**config.mk**
```make
export PLATFORM = asap7
export DESIGN_NAME = rv_net_node
export DESIGN_NICKNAME = d
export VERILOG_FILES = /design/src/rtl/rv_net_node.sv
export SDC_FILE = /design/constraint.sdc
export NUM_CORES = 1
export LEC_CHECK = 0
export ABC_AREA = 1
export BUFFER_PORTS_ARGS = -buffer_cell BUFx3_ASAP7_75t_R
export CAP_MARGIN = 20
export CORE_MARGIN = 3
export CORE_UTILIZATION = 50
export CORNER = BC
export CTS_BUF_LIST = BUFx8_ASAP7_75t_R
export CTS_CLUSTER_SIZE = 24
export DETAILED_ROUTE_END_ITERATION = 12
export PLACE_DENSITY = 0.84
export REMOVE_ABC_BUFFERS = 1
export SLEW_MARGIN = 20
export SYNTH_ARGS = -nofsm -noshare
export SYNTH_HDL_FRONTEND = slang
export SYNTH_SLANG_ARGS = --single-unit
```
**constraint.sdc**
```tcl
# times in ps, capacitances in fF
create_clock -name clock -period 220 [get_ports clock]
set_input_delay 22 -clock clock [delete_from_list [all_inputs] [get_ports clock]]
set_output_delay 22 -clock clock [all_outputs]
set_load 5 [all_outputs]
```
**src/rtl/rv_net_node.sv**
```systemverilog
// Single-hop router node for the 8-bit ready/valid control ring: delivers
// packets addressed to ADDR locally, forwards the rest, merges local traffic.
module rv_net_node #(
  parameter logic [7:0] ADDR = 8'd1
) (
  input  logic       clock,
  input  logic       reset,
  input  logic [7:0] neti_dat,
  input  logic       neti_valid,
  output logic       neti_ready,
  output logic [7:0] neto_dat,
  output logic       neto_valid,
  input  logic       neto_ready,
  input  logic [7:0] loci_dat,
  input  logic       loci_valid,
  output logic       loci_ready,
  output logic [7:0] loco_dat,
  output logic       loco_valid,
  input  logic       loco_ready
);

  // Handshake: a byte moves when valid && ready at posedge; valid and data
  // are held stable by the sender until that happens, on every port.

  typedef enum logic [1:0] {I_HDR, I_LEN, I_PAY} i_state_t;
  typedef enum logic [1:0] {E_IDLE, E_FWD, E_LOC} e_state_t;
  typedef enum logic [1:0] {T_HDR, T_LEN, T_PAY} t_phase_t;

  i_state_t   i_state;
  logic [7:0] i_cnt;
  logic       i_route;   // 1 = LOCAL, 0 = FWD
  e_state_t   e_state;
  t_phase_t   t_phase;
  logic [7:0] t_cnt;
  logic       last_loc;  // last contended grant went to the local source

  logic       neto_sr, loco_sr, hdr_local, cur_route, fwd_path_ok;
  logic       neti_fire, loco_push, fwd_push, loc_push, neto_push;
  logic [7:0] neto_in;
  logic       fwd_req, loc_req;

  always_comb begin
    neto_sr     = !neto_valid || neto_ready;
    loco_sr     = !loco_valid || loco_ready;
    hdr_local   = (neti_dat == ADDR);
    cur_route   = (i_state == I_HDR) ? hdr_local : i_route;
    fwd_path_ok = (e_state == E_FWD) && neto_sr;
    neti_ready  = !reset && (cur_route ? loco_sr : fwd_path_ok);
    loci_ready  = !reset && (e_state == E_LOC) && neto_sr;
    neti_fire   = neti_valid && neti_ready;
    loco_push   = neti_fire && cur_route;
    fwd_push    = neti_fire && !cur_route;
    loc_push    = loci_valid && loci_ready;
    neto_push   = fwd_push || loc_push;
    neto_in     = fwd_push ? neti_dat : loci_dat;
    fwd_req     = neti_valid && (i_state == I_HDR) && !hdr_local;
    loc_req     = loci_valid;
  end

  always_ff @(posedge clock) begin
    if (reset) begin
      i_state <= I_HDR;
      i_cnt   <= 8'd0;
      i_route <= 1'b0;
    end else if (neti_fire) begin
      case (i_state)
        I_HDR: begin
          i_route <= hdr_local;
          i_state <= I_LEN;
        end
        I_LEN: begin
          i_cnt   <= neti_dat;
          i_state <= (neti_dat == 8'd0) ? I_HDR : I_PAY;
        end
        I_PAY: begin
          i_cnt <= i_cnt - 8'd1;
          if (i_cnt == 8'd1) i_state <= I_HDR;
        end
        default: i_state <= I_HDR;
      endcase
    end
  end

  // Egress arbiter with its own packet tracker, so the grant is released
  // exactly after the last byte of the granted packet enters the neto stage.
  always_ff @(posedge clock) begin
    if (reset) begin
      e_state  <= E_IDLE;
      t_phase  <= T_HDR;
      t_cnt    <= 8'd0;
      last_loc <= 1'b1;
    end else begin
      case (e_state)
        E_IDLE: begin
          t_phase <= T_HDR;
          if (fwd_req && loc_req) begin
            e_state  <= last_loc ? E_FWD : E_LOC;
            last_loc <= !last_loc;
          end else if (fwd_req) begin
            e_state <= E_FWD;
          end else if (loc_req) begin
            e_state <= E_LOC;
          end
        end
        E_FWD, E_LOC: begin
          if (neto_push) begin
            case (t_phase)
              T_HDR: t_phase <= T_LEN;
              T_LEN: begin
                t_cnt <= neto_in;
                if (neto_in == 8'd0) e_state <= E_IDLE;
                else t_phase <= T_PAY;
              end
              T_PAY: begin
                t_cnt <= t_cnt - 8'd1;
                if (t_cnt == 8'd1) e_state <= E_IDLE;
              end
              default: t_phase <= T_HDR;
            endcase
          end
        end
        default: e_state <= E_IDLE;
      endcase
    end
  end

  always_ff @(posedge clock) begin
    if (reset) begin
      neto_valid <= 1'b0;
      neto_dat   <= 8'd0;
      loco_valid <= 1'b0;
      loco_dat   <= 8'd0;
    end else begin
      if (neto_push) begin
        neto_valid <= 1'b1;
        neto_dat   <= neto_in;
      end else if (neto_ready) begin
        neto_valid <= 1'b0;
      end
      if (loco_push) begin
        loco_valid <= 1'b1;
        loco_dat   <= neti_dat;
      end else if (loco_ready) begin
        loco_valid <= 1'b0;
      end
    end
  end

endmodule

```
## Yosys cells after proc, flatten, opt, wreduce, memory -nomap -nowiden

Cells that the tools add are included.

| storage, ports and cells | value |
|---|---|
| flip-flop bits (word level) | 42 |
| bits of input ports | 22 |
| output and inout bits | 20 |
| word-level logic and storage cells | 92 |

| operators by class | value |
|---|---|
| $add $sub $neg | 2 |
| eq/ne operators | 17 |
| muxes and demuxes | 25 |
| reduce and logical (&&, ||, !) cells | 37 |

Operator list:

| kind | count |
|---|---|
| $pmux 8 s2 | 2 |
| $eq 8x1->1 const B | 3 |
| $mux 2 | 11 |
| $logic_not 8->1 | 2 |
| $sub 8x1->8 const B | 2 |
| $pmux 2 s2 | 3 |
| $pmux 2 s3 | 2 |
| $logic_and 1x1->1 | 11 |
| $reduce_bool 2->1 | 5 |
| $ne 3x3->1 const B | 3 |
| $mux 8 | 1 |
| $eq 2x1->1 const B | 3 |
| $eq 2x2->1 const B | 3 |
| $logic_not 1->1 | 6 |
| $logic_not 2->1 | 3 |
| $mux 1 | 6 |
| $ne 2x2->1 const B | 3 |
| $reduce_and 2->1 | 3 |
| $reduce_and 5->1 | 1 |
| $ne 4x4->1 const B | 1 |
| $reduce_and 4->1 | 1 |
| $logic_or 1x1->1 | 3 |
| $ne 3x2->1 const B | 1 |
| $reduce_and 3->1 | 1 |
| $reduce_or 2->1 | 1 |

## Depth between registers and ports, before layout

Gate-level depths: netlist (run 1).

| logic depth | value |
|---|---|
| word-level depth | 13 |
| mapped depth | 15 |
| depth with buffers taken out | 13 |

## Worst setup path after synthesis (run 1)

Ideal clock, no wire load.

| path | value |
|---|---|
| path kind | register to register |
| start point | register i_state[1] |
| end point | register t_phase[1] |
| library setup time | 14.1 ps |
| arrival | 232.7 ps |
| required time | 205.9 ps |
| slack | -26.8 ps |
| stages on the path, launching flop included | 15 |
| path buffers | 2 |
| period minus slack after synthesis | 246.8 ps |
| cell sequence | DFFHQNx1 AND2x4 NOR2x1 INVx1 NAND2x1 AND4x1 BUFx6f BUFx12f NAND2x1 OAI21x1 NOR2x2 NAND2x2 OAI21x1 OR2x2 AOI21x1 |

| on the way | value |
|---|---|
| cells in the longest elaborated chain, start to end | 10 |
| elaborated cells on any way between the ends | 13 |
| classes of those cells | eq/ne (2); mux (3); reduce/logical (8) |

Ends and longest elaborated chain:

| element | line | RTL |
|---|---|---|
| from (decl) | 29 | `i_state_t i_state;` |
| from (signal assigned) | 73 | `i_state <= (neti_dat == 8'd0) ? I_HDR : I_PAY;` |
| $logic_not 2->1 (*) | 46 | `cur_route = (i_state == I_HDR) ? hdr_local : i_route;` |
| $mux 1 (*) | n/a |  |
| $mux 1 | 48 | `neti_ready = !reset && (cur_route ? loco_sr : fwd_path_ok);` |
| $logic_and 1x1->1 | 48 |  |
| $logic_and 1x1->1 | 50 | `neti_fire = neti_valid && neti_ready;` |
| $logic_and 1x1->1 (*) | 52 | `fwd_push = neti_fire && !cur_route;` |
| $mux 8 | 55 | `neto_in = fwd_push ? neti_dat : loci_dat;` |
| $logic_not 8->1 | 111 | `if (neto_in == 8'd0) e_state <= E_IDLE;` |
| $ne 3x3->1 (no source line) | n/a |  |
| $reduce_and 4->1 (no source line) (*) | n/a |  |
| to (signal assigned) | 108 | `T_HDR: t_phase <= T_LEN;` |
| to (signal assigned) | 112 | `else t_phase <= T_PAY;` |
| to (signal assigned) | 118 | `default: t_phase <= T_HDR;` |
| to (decl) | 33 | `t_phase_t t_phase;` |

Mark *: on every way between the ends. The rest lies on a longest branch, timed or not.
A chain may end at the register's enable or synchronous reset.

## Final worst setup path (run 1)

Same ends and word-level chain as after synthesis.

==> parameters.txt, run 1 <==
Parameter                              Value

Place
  Number of instances in the placed design    between 500 and 600
  Total half-perimeter wirelength after legalization and detailed placement    approximately 770 µm
  Number of I/O port buffers    41
  RePlAce Congestion    0.559

Layout
  Nets    roughly 500
  Filler cell count in the final layout    between 300 and 400
  Util after Layout    68.4%
  Non-Filler Instances    approximately 530
  Most frequent cells in the layout    BUFx3_ASAP7_75t_R (105), INVx1_ASAP7_75t_R (56), DFFHQNx1_ASAP7_75t_R (42), NAND2x1_ASAP7_75t_R (39), OA21x2_ASAP7_75t_R (37)
  Most common cell after layout, fill and taps aside    BUFx3_ASAP7_75t_R
  Layout-stage area growth over the synthesis result    30.3%
  Fraction of layout instances using a drive strength above 1    approximately 45%
  Number of diodes added for antenna fixing    0

Clock tree
  Clock slew seen by the registers of the worst setup and hold paths    13 ps
  Insertion delay of the later-clocked pin in the worst-skew pair    ~37 ps
  CTS tree    done
  CTS HTree Levels    2
  Maximum root-to-sink buffer count    2
  Clock buffer count from CTS    5
  Number of clock sinks    42
  Root buffer cell    BUFx8_ASAP7_75t_R

Worst setup path
  Category of the worst setup path capture point    flop
  Worst reg2reg path depth    13
  Startpoint-to-endpoint class of the critical path    reg -> reg
  Data arrival at the endpoint of the critical path    roughly 260 ps
  Startpoint class of the critical path    flop
  Startpoint of the worst-slack reg-to-reg timing path    i_state[1]$_SDFFE_PP0P_
  R2r setup slk    -14 ps
  Capturing point of the worst reg2reg path    t_phase[1]$_SDFFE_PP0P_
  Maximum net fanout on the critical path    6
  Required time reported for the critical path endpoint    ~250 ps

Worst hold path
  Class of the most critical hold timing path    in -> reg
  Hold wc startpoint    reset
  Cells on Worst Hold Path    3
  Hold Path End    t_cnt[1]$_SDFFE_PP0P_

Die
  Effective utilization at floorplan    a little over half
  Vertical die dimension    about 15 µm
  Std cell rows    32
  Die area    around 230 µm²
  Top-level I/O count    42
  Die X    ~15 µm
  Core footprint    slightly below 80 µm²

Detailed routing
  # DRC    0
  Total vias in the final route    roughly 3300
  Number of routed nets with antenna violations    0
  Ratio of routed vias to standard cells    between 6 and 7
  DRC marker count from the first detailed-route iteration    51
  Number of search-and-repair iterations in the first detailed-routing pass    4
  Average detailed-routed wire length per instance    roughly 1.8 µm
  Total detailed-routing wirelength    974 µm

Pwr
  Net switching fraction of the power    roughly 36%
  Switch Pwr    between 400 and 500 µW
  Power density over the cells    ~22000 nW/µm²
  Reported leakage power    38.1 nW
  Int Power    between 700 and 800 µW
  Final Power    ~1.2 mW
  Combinational share of power    between 40% and 50%
  Clock share of power    19.7%
  Sequential cell fraction of total power    31.2%
  Worst VDD drop    ~0.006 V

GRT
  Overflow after GRT    0
  Wire length of the first global-routing pass    ~1500 µm
  Via count of the first global-routing pass    ~3200
  GRT Overall Usage    5.09%
  Maximum number of pins on one net before global-route repair    18

STA
  Actual slew at the worst max-slew pin    between 50 and 60 ps
  Relative slew slack    83.9%
  Post-route clock period utilization    106%
  Final-report setup violation count    15
  Largest clock skew in the final design    between 1.5 and 2 ps
  Final Critical Period    roughly 230 ps
  Final Worst Setup Slack    -14.0 ps
  Count of pins over their slew limit    0
  Unrepaired setup endpoints after global routing    yes
  Hold violation count in the final report    0
  Timing-limited maximum frequency    4.27 GHz

Synthesis
  Top cells by area in the synthesized netlist    DFFHQNx1_ASAP7_75t_R (30%), NAND2x1_ASAP7_75t_R (9.5%), OA21x2_ASAP7_75t_R (9.3%)
  Cell area after technology mapping    roughly 41 µm²
  Portion of the post-synthesis area used by sequential elements    30.1%
  Synthesis warning total    1
  Proportion of netlist area held by the largest area contributor    a little under a third
  Cell accounting for the most synthesized area    DFFHQNx1_ASAP7_75t_R
  Register bit total from synthesis    between 40 and 50
  Instance count of the mapped netlist    ~360
  Library cells used by synthesis    35
  Average instance area after synthesis    around 0.11 µm²

Outcome
  Violations in the final reports    negative setup slack
  Status    complete, but fails checks

Flow run
  Max-cap viol count    0
-- area by class of cell --
cell class	instances	area (µm²)	area share (%)
clock buffers	6	1.05	1.98
clock inverters	2	0.146	0.275
inverters	66	3.11	5.86
multi-input cells	237	24.6	46.4
flip-flops and latches	42	12.2	23.1
well taps	64	1.87	3.52
repair buffers	111	9.91	18.7
repair inverters	1	0.0729	0.138
-- metrics by stage --
step	TNS [ps]	setup WS (ps)	hold slack, ps	instance area (µm²)
floorplan	-1694	-102	16.7	39.3
global placement	-116	-12.1	37.9	50.0
detailed placement	-202	-18.7	38.3	50.0
CTS	-83.0	-10.0	7.71	51.9
global route	-278	-23.5	8.44	53.0
finish	-105	-14.0	8.08	53.0
-- synth_stat cells --
cell / instances
XOR2x2_ASAP7_75t_R: 2
BUFx3_ASAP7_75t_R: 2
OR2x2_ASAP7_75t_R: 1
INVx4_ASAP7_75t_R: 1
NOR3x1_ASAP7_75t_R: 1
AND3x1_ASAP7_75t_R: 11
AOI21x1_ASAP7_75t_R: 15
AO32x1_ASAP7_75t_R: 4
OAI22x1_ASAP7_75t_R: 2
INVx1_ASAP7_75t_R: 58
OR4x1_ASAP7_75t_R: 2
NAND3x1_ASAP7_75t_R: 1
AND5x1_ASAP7_75t_R: 2
BUFx6f_ASAP7_75t_R: 2
AO21x1_ASAP7_75t_R: 28
AND2x4_ASAP7_75t_R: 1
OA21x2_ASAP7_75t_R: 37
AO21x2_ASAP7_75t_R: 2
OA211x2_ASAP7_75t_R: 11
NAND2x1_ASAP7_75t_R: 44
BUFx2_ASAP7_75t_R: 5
XNOR2x2_ASAP7_75t_R: 1
AOI211x1_ASAP7_75t_R: 4
NOR2x1_ASAP7_75t_R: 35
NAND2x2_ASAP7_75t_R: 4
AND4x1_ASAP7_75t_R: 3
OAI21x1_ASAP7_75t_R: 13
NOR2x2_ASAP7_75t_R: 4
BUFx4f_ASAP7_75t_R: 2
BUFx12f_ASAP7_75t_R: 1
AO221x1_ASAP7_75t_R: 1
INVx5_ASAP7_75t_R: 1
DFFHQNx1_ASAP7_75t_R: 42
AND2x2_ASAP7_75t_R: 7
INVx2_ASAP7_75t_R: 6
-- power by group through the flow --
stage	Combinational (mW)	Clock [mW]	Sequential [mW]
2_1_floorplan	0.376	0	0.377
3_3_place_gp	0.534	0	0.375
3_5_place_dp	0.539	0	0.377
4_1_cts	0.553	0.233	0.367
5_1_grt	0.603	0.242	0.368
6_report	0.578	0.232	0.367
-- worst max path at each step --
stage	slack, ps	endpoint	cells past startpoint	start
3_3_place_gp	-12	t_phase[1]$_SDFFE_PP0P_	13	i_state[1]$_SDFFE_PP0P_
6_report	-14	t_phase[1]$_SDFFE_PP0P_	13	i_state[1]$_SDFFE_PP0P_
5_1_grt	-23	t_phase[1]$_SDFFE_PP0P_	13	neto_valid$_SDFFE_PP0P_
3_5_place_dp	-19	t_phase[1]$_SDFFE_PP0P_	13	i_state[1]$_SDFFE_PP0P_
2_1_floorplan	-102	t_cnt[4]$_SDFFE_PP0P_	11	i_state[1]$_SDFFE_PP0P_
4_1_cts	-10	t_cnt[7]$_SDFFE_PP0P_	11	i_state[0]$_SDFFE_PP0P_
-- logic make-up (layout without fill, tap and decap cells) --
family | count (synthesis) | after routing | synth area share [%]
buffers and inverters | 78 | 186 | 10.8
AO/OA/AOI/OAI | 117 | 117 | 30.9
XOR/XNOR | 3 | 3 | 1.18
AND/OR/NAND/NOR | 116 | 117 | 26.9
flip-flops | 42 | 42 | 30.1
-- critical path: stages, from the launching register on --
cell and delay (ps):
DFFHQNx1_ASAP7_75t_R 40, AND2x4_ASAP7_75t_R 21, NOR2x2_ASAP7_75t_R 9, INVx2_ASAP7_75t_R 6, NAND2x1_ASAP7_75t_R 7, AND4x1_ASAP7_75t_R 27
BUFx6f_ASAP7_75t_R 20, NAND2x2_ASAP7_75t_R 8, NAND2x1_ASAP7_75t_R 12, NOR2x1_ASAP7_75t_R 14, NAND2x1_ASAP7_75t_R 16, OAI21x1_ASAP7_75t_R 12
OR2x2_ASAP7_75t_R 20, AOI21x1_ASAP7_75t_R 8
-- sequential cells by signal, summed over array words and instances (netlist names) --
name        cells
i_route         1
loco_dat        8
loco_valid      1
t_phase         2
last_loc        1
i_cnt           8
neto_valid      1
neto_dat        8
t_cnt           8
e_state         2
i_state         2
-- timing repair --
action                                 4_1_cts  5_1_grt
hold buffers                                 1        0
setup buffers                                3        5
setup endpoints to repair                   17       27
gates resized for setup                      5       13
pin swaps                                   12       20
gates cloned                                 2        2
endpoints found under the hold margin        4        0
-- layer usage --
layer / GRT usage, % / part of all wire (%) / wire (µm) / vias to the layer above
M7: 0 / 0 / 0 / -
M6: 0 / 0 / 0 / 0
M5: 1.28 / 3.1 / 30 / 0
M4: 2.83 / 13 / 130 / 22
M3: 10.2 / 48 / 463 / 196
M2: 10.4 / 36 / 349 / 1752
M1: - / - / - / 1379
(Power assumes the default switching activity.)
==> run 2, diff against run 1 <==
--- a/config.mk
+++ b/config.mk
@@ -6,7 +6,7 @@
 export NUM_CORES = 1
 export LEC_CHECK = 0
 export ABC_AREA = 1
-export BUFFER_PORTS_ARGS = -buffer_cell BUFx3_ASAP7_75t_R
+export BUFFER_PORTS_ARGS = -buffer_cell BUFx2_ASAP7_75t_R
 export CAP_MARGIN = 20
 export CORE_MARGIN = 3
 export CORE_UTILIZATION = 50
==> run 2 against run 1 <==
Effect of this change:
- the flow still finishes with violations (negative setup slack)
- clock-buffer cell count fell by 1
- combinational power fell by 2%
- worst setup slack improved by 0.24 ps
- die area did not move
- global-route usage barely moved
- hold slack improved by 4.1 ps
- first-iteration DRC count rose by 16%
- fmax rose by 0.10%
- via count rose by 1.7%
- clock skew rose by 0.42 ps
- sequential share of layout area rose by 0.22 points
==> parameters.txt, run 2 (same netlist as run 1, synthesis figures left out) <==
Parameter                              Value

Clock tree
  Number of clock sinks    42
  Insertion delay of the later-clocked pin in the worst-skew pair    37 ps
  Clock slew seen by the registers of the worst setup and hold paths    roughly 14 ps
  CTS HTree Levels    2
  Maximum root-to-sink buffer count    2
  Root buffer cell    BUFx8_ASAP7_75t_R
  CTS tree    done
  Clock buffer count from CTS    5

GRT
  GRT Overall Usage    roughly 5.1%
  Maximum number of pins on one net before global-route repair    18
  Overflow after GRT    0
  Via count of the first global-routing pass    about 3300
  Wire length of the first global-routing pass    around 1500 µm

Worst setup path
  Startpoint of the worst-slack reg-to-reg timing path    i_state[1]$_SDFFE_PP0P_
  Category of the worst setup path capture point    flop
  R2r setup slk    -14 ps
  Maximum net fanout on the critical path    5
  Worst reg2reg path depth    12
  Capturing point of the worst reg2reg path    t_phase[0]$_SDFFE_PP0P_
  Startpoint-to-endpoint class of the critical path    reg -> reg
  Required time reported for the critical path endpoint    roughly 250 ps
  Data arrival at the endpoint of the critical path    roughly 260 ps
  Startpoint class of the critical path    flop

Place
  Total half-perimeter wirelength after legalization and detailed placement    753 µm
  Number of I/O port buffers    just over 40
  Post-detailed-placement cell area    between 40 and 50 µm²
  RePlAce Congestion    about 0.56
  Number of instances in the placed design    503

Layout
  Most frequent cells in the layout    BUFx3_ASAP7_75t_R (59), INVx1_ASAP7_75t_R (57), DFFHQNx1_ASAP7_75t_R (42), BUFx2_ASAP7_75t_R (41), NAND2x1_ASAP7_75t_R (39)
  Non-Filler Instances    between 500 and 600
  Design Area, Final    roughly 52 µm²
  Most common cell after layout, fill and taps aside    BUFx3_ASAP7_75t_R
  Filler cell count in the final layout    roughly 400
  Number of diodes added for antenna fixing    0
  Layout-stage area growth over the synthesis result    29.0%
  Nets    between 400 and 500
  Fraction of layout instances using a drive strength above 1    44.4%

Pwr
  Power density over the cells    22000 nW/µm²
  Reported leakage power    36.8 nW
  Worst VDD drop    roughly 0.0064 V
  Final Power    about 1.2 mW

STA
  Count of pins over their slew limit    0
  Post-route clock period utilization    106%
  Actual slew at the worst max-slew pin    50.0 ps
  Hold violation count in the final report    0
  Final Critical Period    approximately 230 ps
  Final Worst Setup Slack    -13.8 ps
  Worst hold slack across all endpoints    approximately 12 ps
  Timing-limited maximum frequency    about 4.3 GHz
  Final-report setup violation count    26
  Largest clock skew in the final design    between 2 and 2.5 ps
  Unrepaired setup endpoints after global routing    yes
  Relative slew slack    a little over four fifths

Detailed routing
  Total vias in the final route    roughly 3400
  Average detailed-routed wire length per instance    around 1.9 µm
  # DRC    0
  DRC marker count from the first detailed-route iteration    between 50 and 60
  Total detailed-routing wirelength    ~980 µm
  Number of search-and-repair iterations in the first detailed-routing pass    4
  Ratio of routed vias to standard cells    roughly 6.5
  Number of routed nets with antenna violations    0

Die
  Std cell rows    32
  Vertical die dimension    15.0 µm
  Die area    226 µm²
  Die X    15.0 µm
  Effective utilization at floorplan    between 50 and 60%
  Top-level I/O count    42
  Core footprint    about 77 µm²

Worst hold path
  Hold Path End    e_state[0]$_SDFFE_PP0P_
  Hold wc startpoint    reset
  Cells on Worst Hold Path    3
  Class of the most critical hold timing path    in -> reg

Flow run
  Max-cap viol count    0

Outcome
  Violations in the final reports    negative setup slack
  Status    complete, but fails checks
==> run 2: cell types whose count changed in the layout (fill, tap and decap cells not counted) <==
| cell | before | now |
|---|---|---|
| BUFx8_ASAP7_75t_R | 6 | 5 |
| INVx3_ASAP7_75t_R | 1 | 0 |
| BUFx4f_ASAP7_75t_R | 0 | 1 |
| BUFx2_ASAP7_75t_R | 2 | 41 |
| BUFx6f_ASAP7_75t_R | 4 | 6 |
| BUFx3_ASAP7_75t_R | 105 | 59 |
| CKINVDCx5p33_ASAP7_75t_R | 0 | 1 |
| NAND2x2_ASAP7_75t_R | 10 | 11 |
| INVx1_ASAP7_75t_R | 56 | 57 |
==> run 2: worst max path at each step <==
stage	start	end	cells after the start
2_1_floorplan	i_state[1]$_SDFFE_PP0P_	t_cnt[4]$_SDFFE_PP0P_	11
3_3_place_gp	i_state[0]$_SDFFE_PP0P_	i_cnt[5]$_SDFFE_PP0P_	13
3_5_place_dp	i_state[0]$_SDFFE_PP0P_	i_cnt[3]$_SDFFE_PP0P_	13
4_1_cts	i_state[0]$_SDFFE_PP0P_	i_cnt[6]$_SDFFE_PP0P_	13
5_1_grt	i_state[1]$_SDFFE_PP0P_	t_phase[0]$_SDFFE_PP0P_	12
6_report	i_state[1]$_SDFFE_PP0P_	t_phase[0]$_SDFFE_PP0P_	12
==> run 2: power breakdown <==
part | leakage, nW | switching [mW] | internal [mW] | total [mW]
Combinational | 29.0 | 0.300 | 0.268 | 0.567
Sequential | 6.88 | 0.0207 | 0.346 | 0.367
Clock | 0.920 | 0.109 | 0.110 | 0.220
Total | 36.8 | 0.430 | 0.724 | 1.15
==> run 2: critical path, stage by stage (launching register included) <==
cell and delay (ps):
DFFHQNx1_ASAP7_75t_R 40, AND2x4_ASAP7_75t_R 21, NOR2x2_ASAP7_75t_R 8, BUFx3_ASAP7_75t_R 13
AOI21x1_ASAP7_75t_R 10, OR4x2_ASAP7_75t_R 42, NAND2x1_ASAP7_75t_R 19, NAND2x2_ASAP7_75t_R 10
NOR2x1_ASAP7_75t_R 12, NAND2x1_ASAP7_75t_R 12, NOR3x1_ASAP7_75t_R 15, OAI21x1_ASAP7_75t_R 9
AOI21x1_ASAP7_75t_R 10
==> run 2: layer usage <==
layer  routed length (µm)  vias to the layer above  global-route usage, %
M4                    147                       24                   2.59
M2                    324                     1786                   10.5
M3                    470                      221                   10.0
M1                      -                     1374                      -
M7                      0                        -                      0
M6                      0                        0                      0
M5                     40                        0                   1.66
==> run 2: area by class of cell <==
class                   count  area, µm²  share of cell area, %
flip-flops and latches     42       12.2                   23.3
repair buffers            107       9.14                   17.4
multi-input cells         238       24.7                   47.1
inverters                  66       3.12                   5.95
well taps                  64       1.87                   3.56
repair inverters            1     0.0583                  0.111
clock buffers               5      0.875                   1.67
clock inverters             3      0.437                  0.834
==> run 2: stage by stage <==
| stage | utilization, % | setup WS, ps | setup TNS, ps |
|---|---|---|---|
| after floorplan | - | -102 | -1694 |
| after global placement | 63.3 | -14.1 | -246 |
| after detailed placement | 63.3 | -16.7 | -338 |
| after CTS | 66.9 | -10.2 | -108 |
| after global routing | 67.8 | -24.2 | -497 |
| final | 67.8 | -13.8 | -190 |
==> run 2: timing repair <==
action | in CTS | in global routing
endpoints found under the hold margin | 1 | 0
gates cloned | 2 | 2
setup endpoints to repair | 29 | 37
setup buffers | 8 | 2
pin swaps | 10 | 9
resized for setup | 15 | 7
hold buffers | 1 | 0
==> run 3, diff against run 2 <==
--- a/config.mk
+++ b/config.mk
@@ -9,12 +9,12 @@
 export BUFFER_PORTS_ARGS = -buffer_cell BUFx2_ASAP7_75t_R
 export CAP_MARGIN = 20
 export CORE_MARGIN = 3
-export CORE_UTILIZATION = 50
+export CORE_UTILIZATION = 54
 export CORNER = BC
 export CTS_BUF_LIST = BUFx8_ASAP7_75t_R
 export CTS_CLUSTER_SIZE = 24
 export DETAILED_ROUTE_END_ITERATION = 12
-export PLACE_DENSITY = 0.84
+export PLACE_DENSITY = 0.89
 export REMOVE_ABC_BUFFERS = 1
 export SLEW_MARGIN = 20
 export SYNTH_ARGS = -nofsm -noshare
==> run 3 against run 2 <==
Effect of this change:
- the run still ends with negative setup slack unresolved
- clock power about the same
- final area about the same
- sequential cell count unchanged
- fmax down 0.53%
==> parameters.txt, run 3 (same netlist as run 1, synthesis figures left out) <==
Parameter                              Value

Outcome
  Status    complete, but fails checks
  Violations in the final reports    negative setup slack

Pwr
  Worst VDD drop    about 0.0066 V
  Reported leakage power    about 37 nW
  Clock share of power    between 10% and 20%
  Int Power    approximately 740 µW
  Switch Pwr    between 400 and 500 µW
  Power density over the cells    ~22000 nW/µm²
  Sequential cell fraction of total power    a little under a third
  Net switching fraction of the power    between 30% and 40%
  Combinational share of power    between 40% and 50%

STA
  Hold violation count in the final report    0
  Timing-limited maximum frequency    between 4 and 5 GHz
  Count of pins over their slew limit    0
  Unrepaired setup endpoints after global routing    yes
  Relative slew slack    roughly 84%
  Largest clock skew in the final design    about 2.3 ps
  Final-report setup violation count    18
  Final Worst Setup Slack    -15.0 ps
  Final Critical Period    between 200 and 250 ps
  Actual slew at the worst max-slew pin    around 52 ps
  Post-route clock period utilization    107%

Detailed routing
  Number of routed nets with antenna violations    0
  DRC marker count from the first detailed-route iteration    65
  Average detailed-routed wire length per instance    approximately 1.9 µm
  Total vias in the final route    roughly 3400
  # DRC    0
  Total detailed-routing wirelength    about 1000 µm
  Number of search-and-repair iterations in the first detailed-routing pass    2
  Ratio of routed vias to standard cells    approximately 6.5

Layout
  Fraction of layout instances using a drive strength above 1    between 40 and 50%
  Most frequent cells in the layout    INVx1_ASAP7_75t_R (56), BUFx3_ASAP7_75t_R (56), NAND2x1_ASAP7_75t_R (42), DFFHQNx1_ASAP7_75t_R (42), BUFx2_ASAP7_75t_R (41)
  Number of diodes added for antenna fixing    0
  Util after Layout    between 70% and 80%
  Design Area, Final    between 50 and 60 µm²
  Nets    just under 500
  Layout-stage area growth over the synthesis result    29.1%

Clock tree
  Number of clock sinks    42
  Root buffer cell    BUFx8_ASAP7_75t_R
  Clock slew seen by the registers of the worst setup and hold paths    about 14 ps
  Clock buffer count from CTS    5
  Maximum root-to-sink buffer count    2
  CTS tree    done
  Insertion delay of the later-clocked pin in the worst-skew pair    between 30 and 40 ps
  CTS HTree Levels    2

GRT
  Most crowded layer after global routing    M2
  Overflow after GRT    0
  Via count of the first global-routing pass    3139
  Global-route M4 utilization    3.06%
  Maximum number of pins on one net before global-route repair    18
  M3 usage in global routing    10.3%
  M2 demand-to-capacity share in global routing    11.2%
  GRT Overall Usage    between 5 and 6%
  Wire length of the first global-routing pass    between 1500 and 2000 µm

Die
  Vertical die dimension    14.7 µm
  Die X    roughly 15 µm
  Effective utilization at floorplan    between 50% and 60%
  Top-level I/O count    42
  Std cell rows    31
  Die area    215 µm²
  Core footprint    72.3 µm²

Worst setup path
  Category of the worst setup path capture point    flop
  Maximum net fanout on the critical path    5
  Required time reported for the critical path endpoint    about 250 ps
  Data arrival at the endpoint of the critical path    between 200 and 300 ps
  Startpoint class of the critical path    flop
  Startpoint-to-endpoint class of the critical path    reg -> reg

Worst hold path
  Class of the most critical hold timing path    in -> reg

Place
  Post-detailed-placement cell area    ~49 µm²
  Number of I/O port buffers    a little over 40
  RePlAce Congestion    0.582
  Total half-perimeter wirelength after legalization and detailed placement    around 740 µm

Flow run
  Max-cap viol count    0
run 3: changes by cell type in the layout (fill, tap and decap cells not counted), moves of 2 or more:
cell	delta
NAND2x2_ASAP7_75t_R	-3
NAND2x1_ASAP7_75t_R	+3
INVx2_ASAP7_75t_R	-2
BUFx6f_ASAP7_75t_R	+2
BUFx3_ASAP7_75t_R	-3
run 3: path summary, 6_finish.rpt:
path / endpoint / depth (start not counted) / start / slack, ps
max: t_phase[1]$_SDFFE_PP0P_ / 12 / i_state[1]$_SDFFE_PP0P_ / -15
min reg2reg: i_cnt[0]$_SDFFE_PP0P_ / 1 / i_cnt[0]$_SDFFE_PP0P_ / 43
max reg2reg: t_phase[1]$_SDFFE_PP0P_ / 12 / i_state[1]$_SDFFE_PP0P_ / -15
min: loco_dat[3]$_SDFFE_PP0P_ / 2 / neti_dat[3] / 8
run 3: layer usage:
layer,share of wire (%),wire length (µm),up-vias
M5,3.1,31,0
M6,0,0,0
M7,0,0,-
M4,15,147,27
M2,35,351,1786
M3,47,467,216
M1,-,-,1374
run 3: through the flow:
stage	TNS [ps]	hold slack [ps]	power [mW]	worst slack, ps	cells
3_3_place_gp	-245	39.8	0.888	-13.4	496
6_report	-125	7.91	1.17	-15.0	524
4_1_cts	-90.0	0.737	1.14	-10.4	514
2_1_floorplan	-1694	16.7	0.754	-102	344
3_5_place_dp	-348	41.0	0.895	-18.8	496
5_1_grt	-300	8.51	1.21	-23.3	524
run 3: timing repair:
item                                    in CTS  in global routing
hold buffers                                 0                  1
endpoints found under the setup margin      29                 38
setup buffers                               11                  7
pin swaps                                   24                 21
cloned                                       0                  3
hold endpoints to repair                     0                  1
resized for setup                           11                 18
run 3: power groups by stage:
stage	clock, mW	combinational, mW	sequential [mW]
floorplan	0	0.376	0.377
global placement	0	0.513	0.375
detailed placement	0	0.518	0.376
CTS	0.223	0.551	0.367
global route	0.231	0.607	0.368
finish	0.222	0.585	0.366
run 3: worst max-delay path, cell delays in order (launching register included):
cell	delay, ps
DFFHQNx1_ASAP7_75t_R	41
AND2x4_ASAP7_75t_R	21
NOR2x2_ASAP7_75t_R	9
BUFx3_ASAP7_75t_R	14
AOI21x1_ASAP7_75t_R	10
OR4x2_ASAP7_75t_R	40
NAND2x1_ASAP7_75t_R	16
NAND2x1_ASAP7_75t_R	13
NOR2x1_ASAP7_75t_R	12
NAND2x1_ASAP7_75t_R	12
NOR3x1_ASAP7_75t_R	16
OAI21x1_ASAP7_75t_R	10
AOI21x1_ASAP7_75t_R	9
run 3: final cells by class:
cell class / instances / area [µm²]
flip-flops and latches: 42 / 12.2
inverters: 66 / 3.16
repair buffers: 108 / 9.55
well taps: 62 / 1.81
fillers: 323 / 19.8
clock buffers: 5 / 0.875
clock inverters: 3 / 0.248
multi-input cells: 238 / 24.6
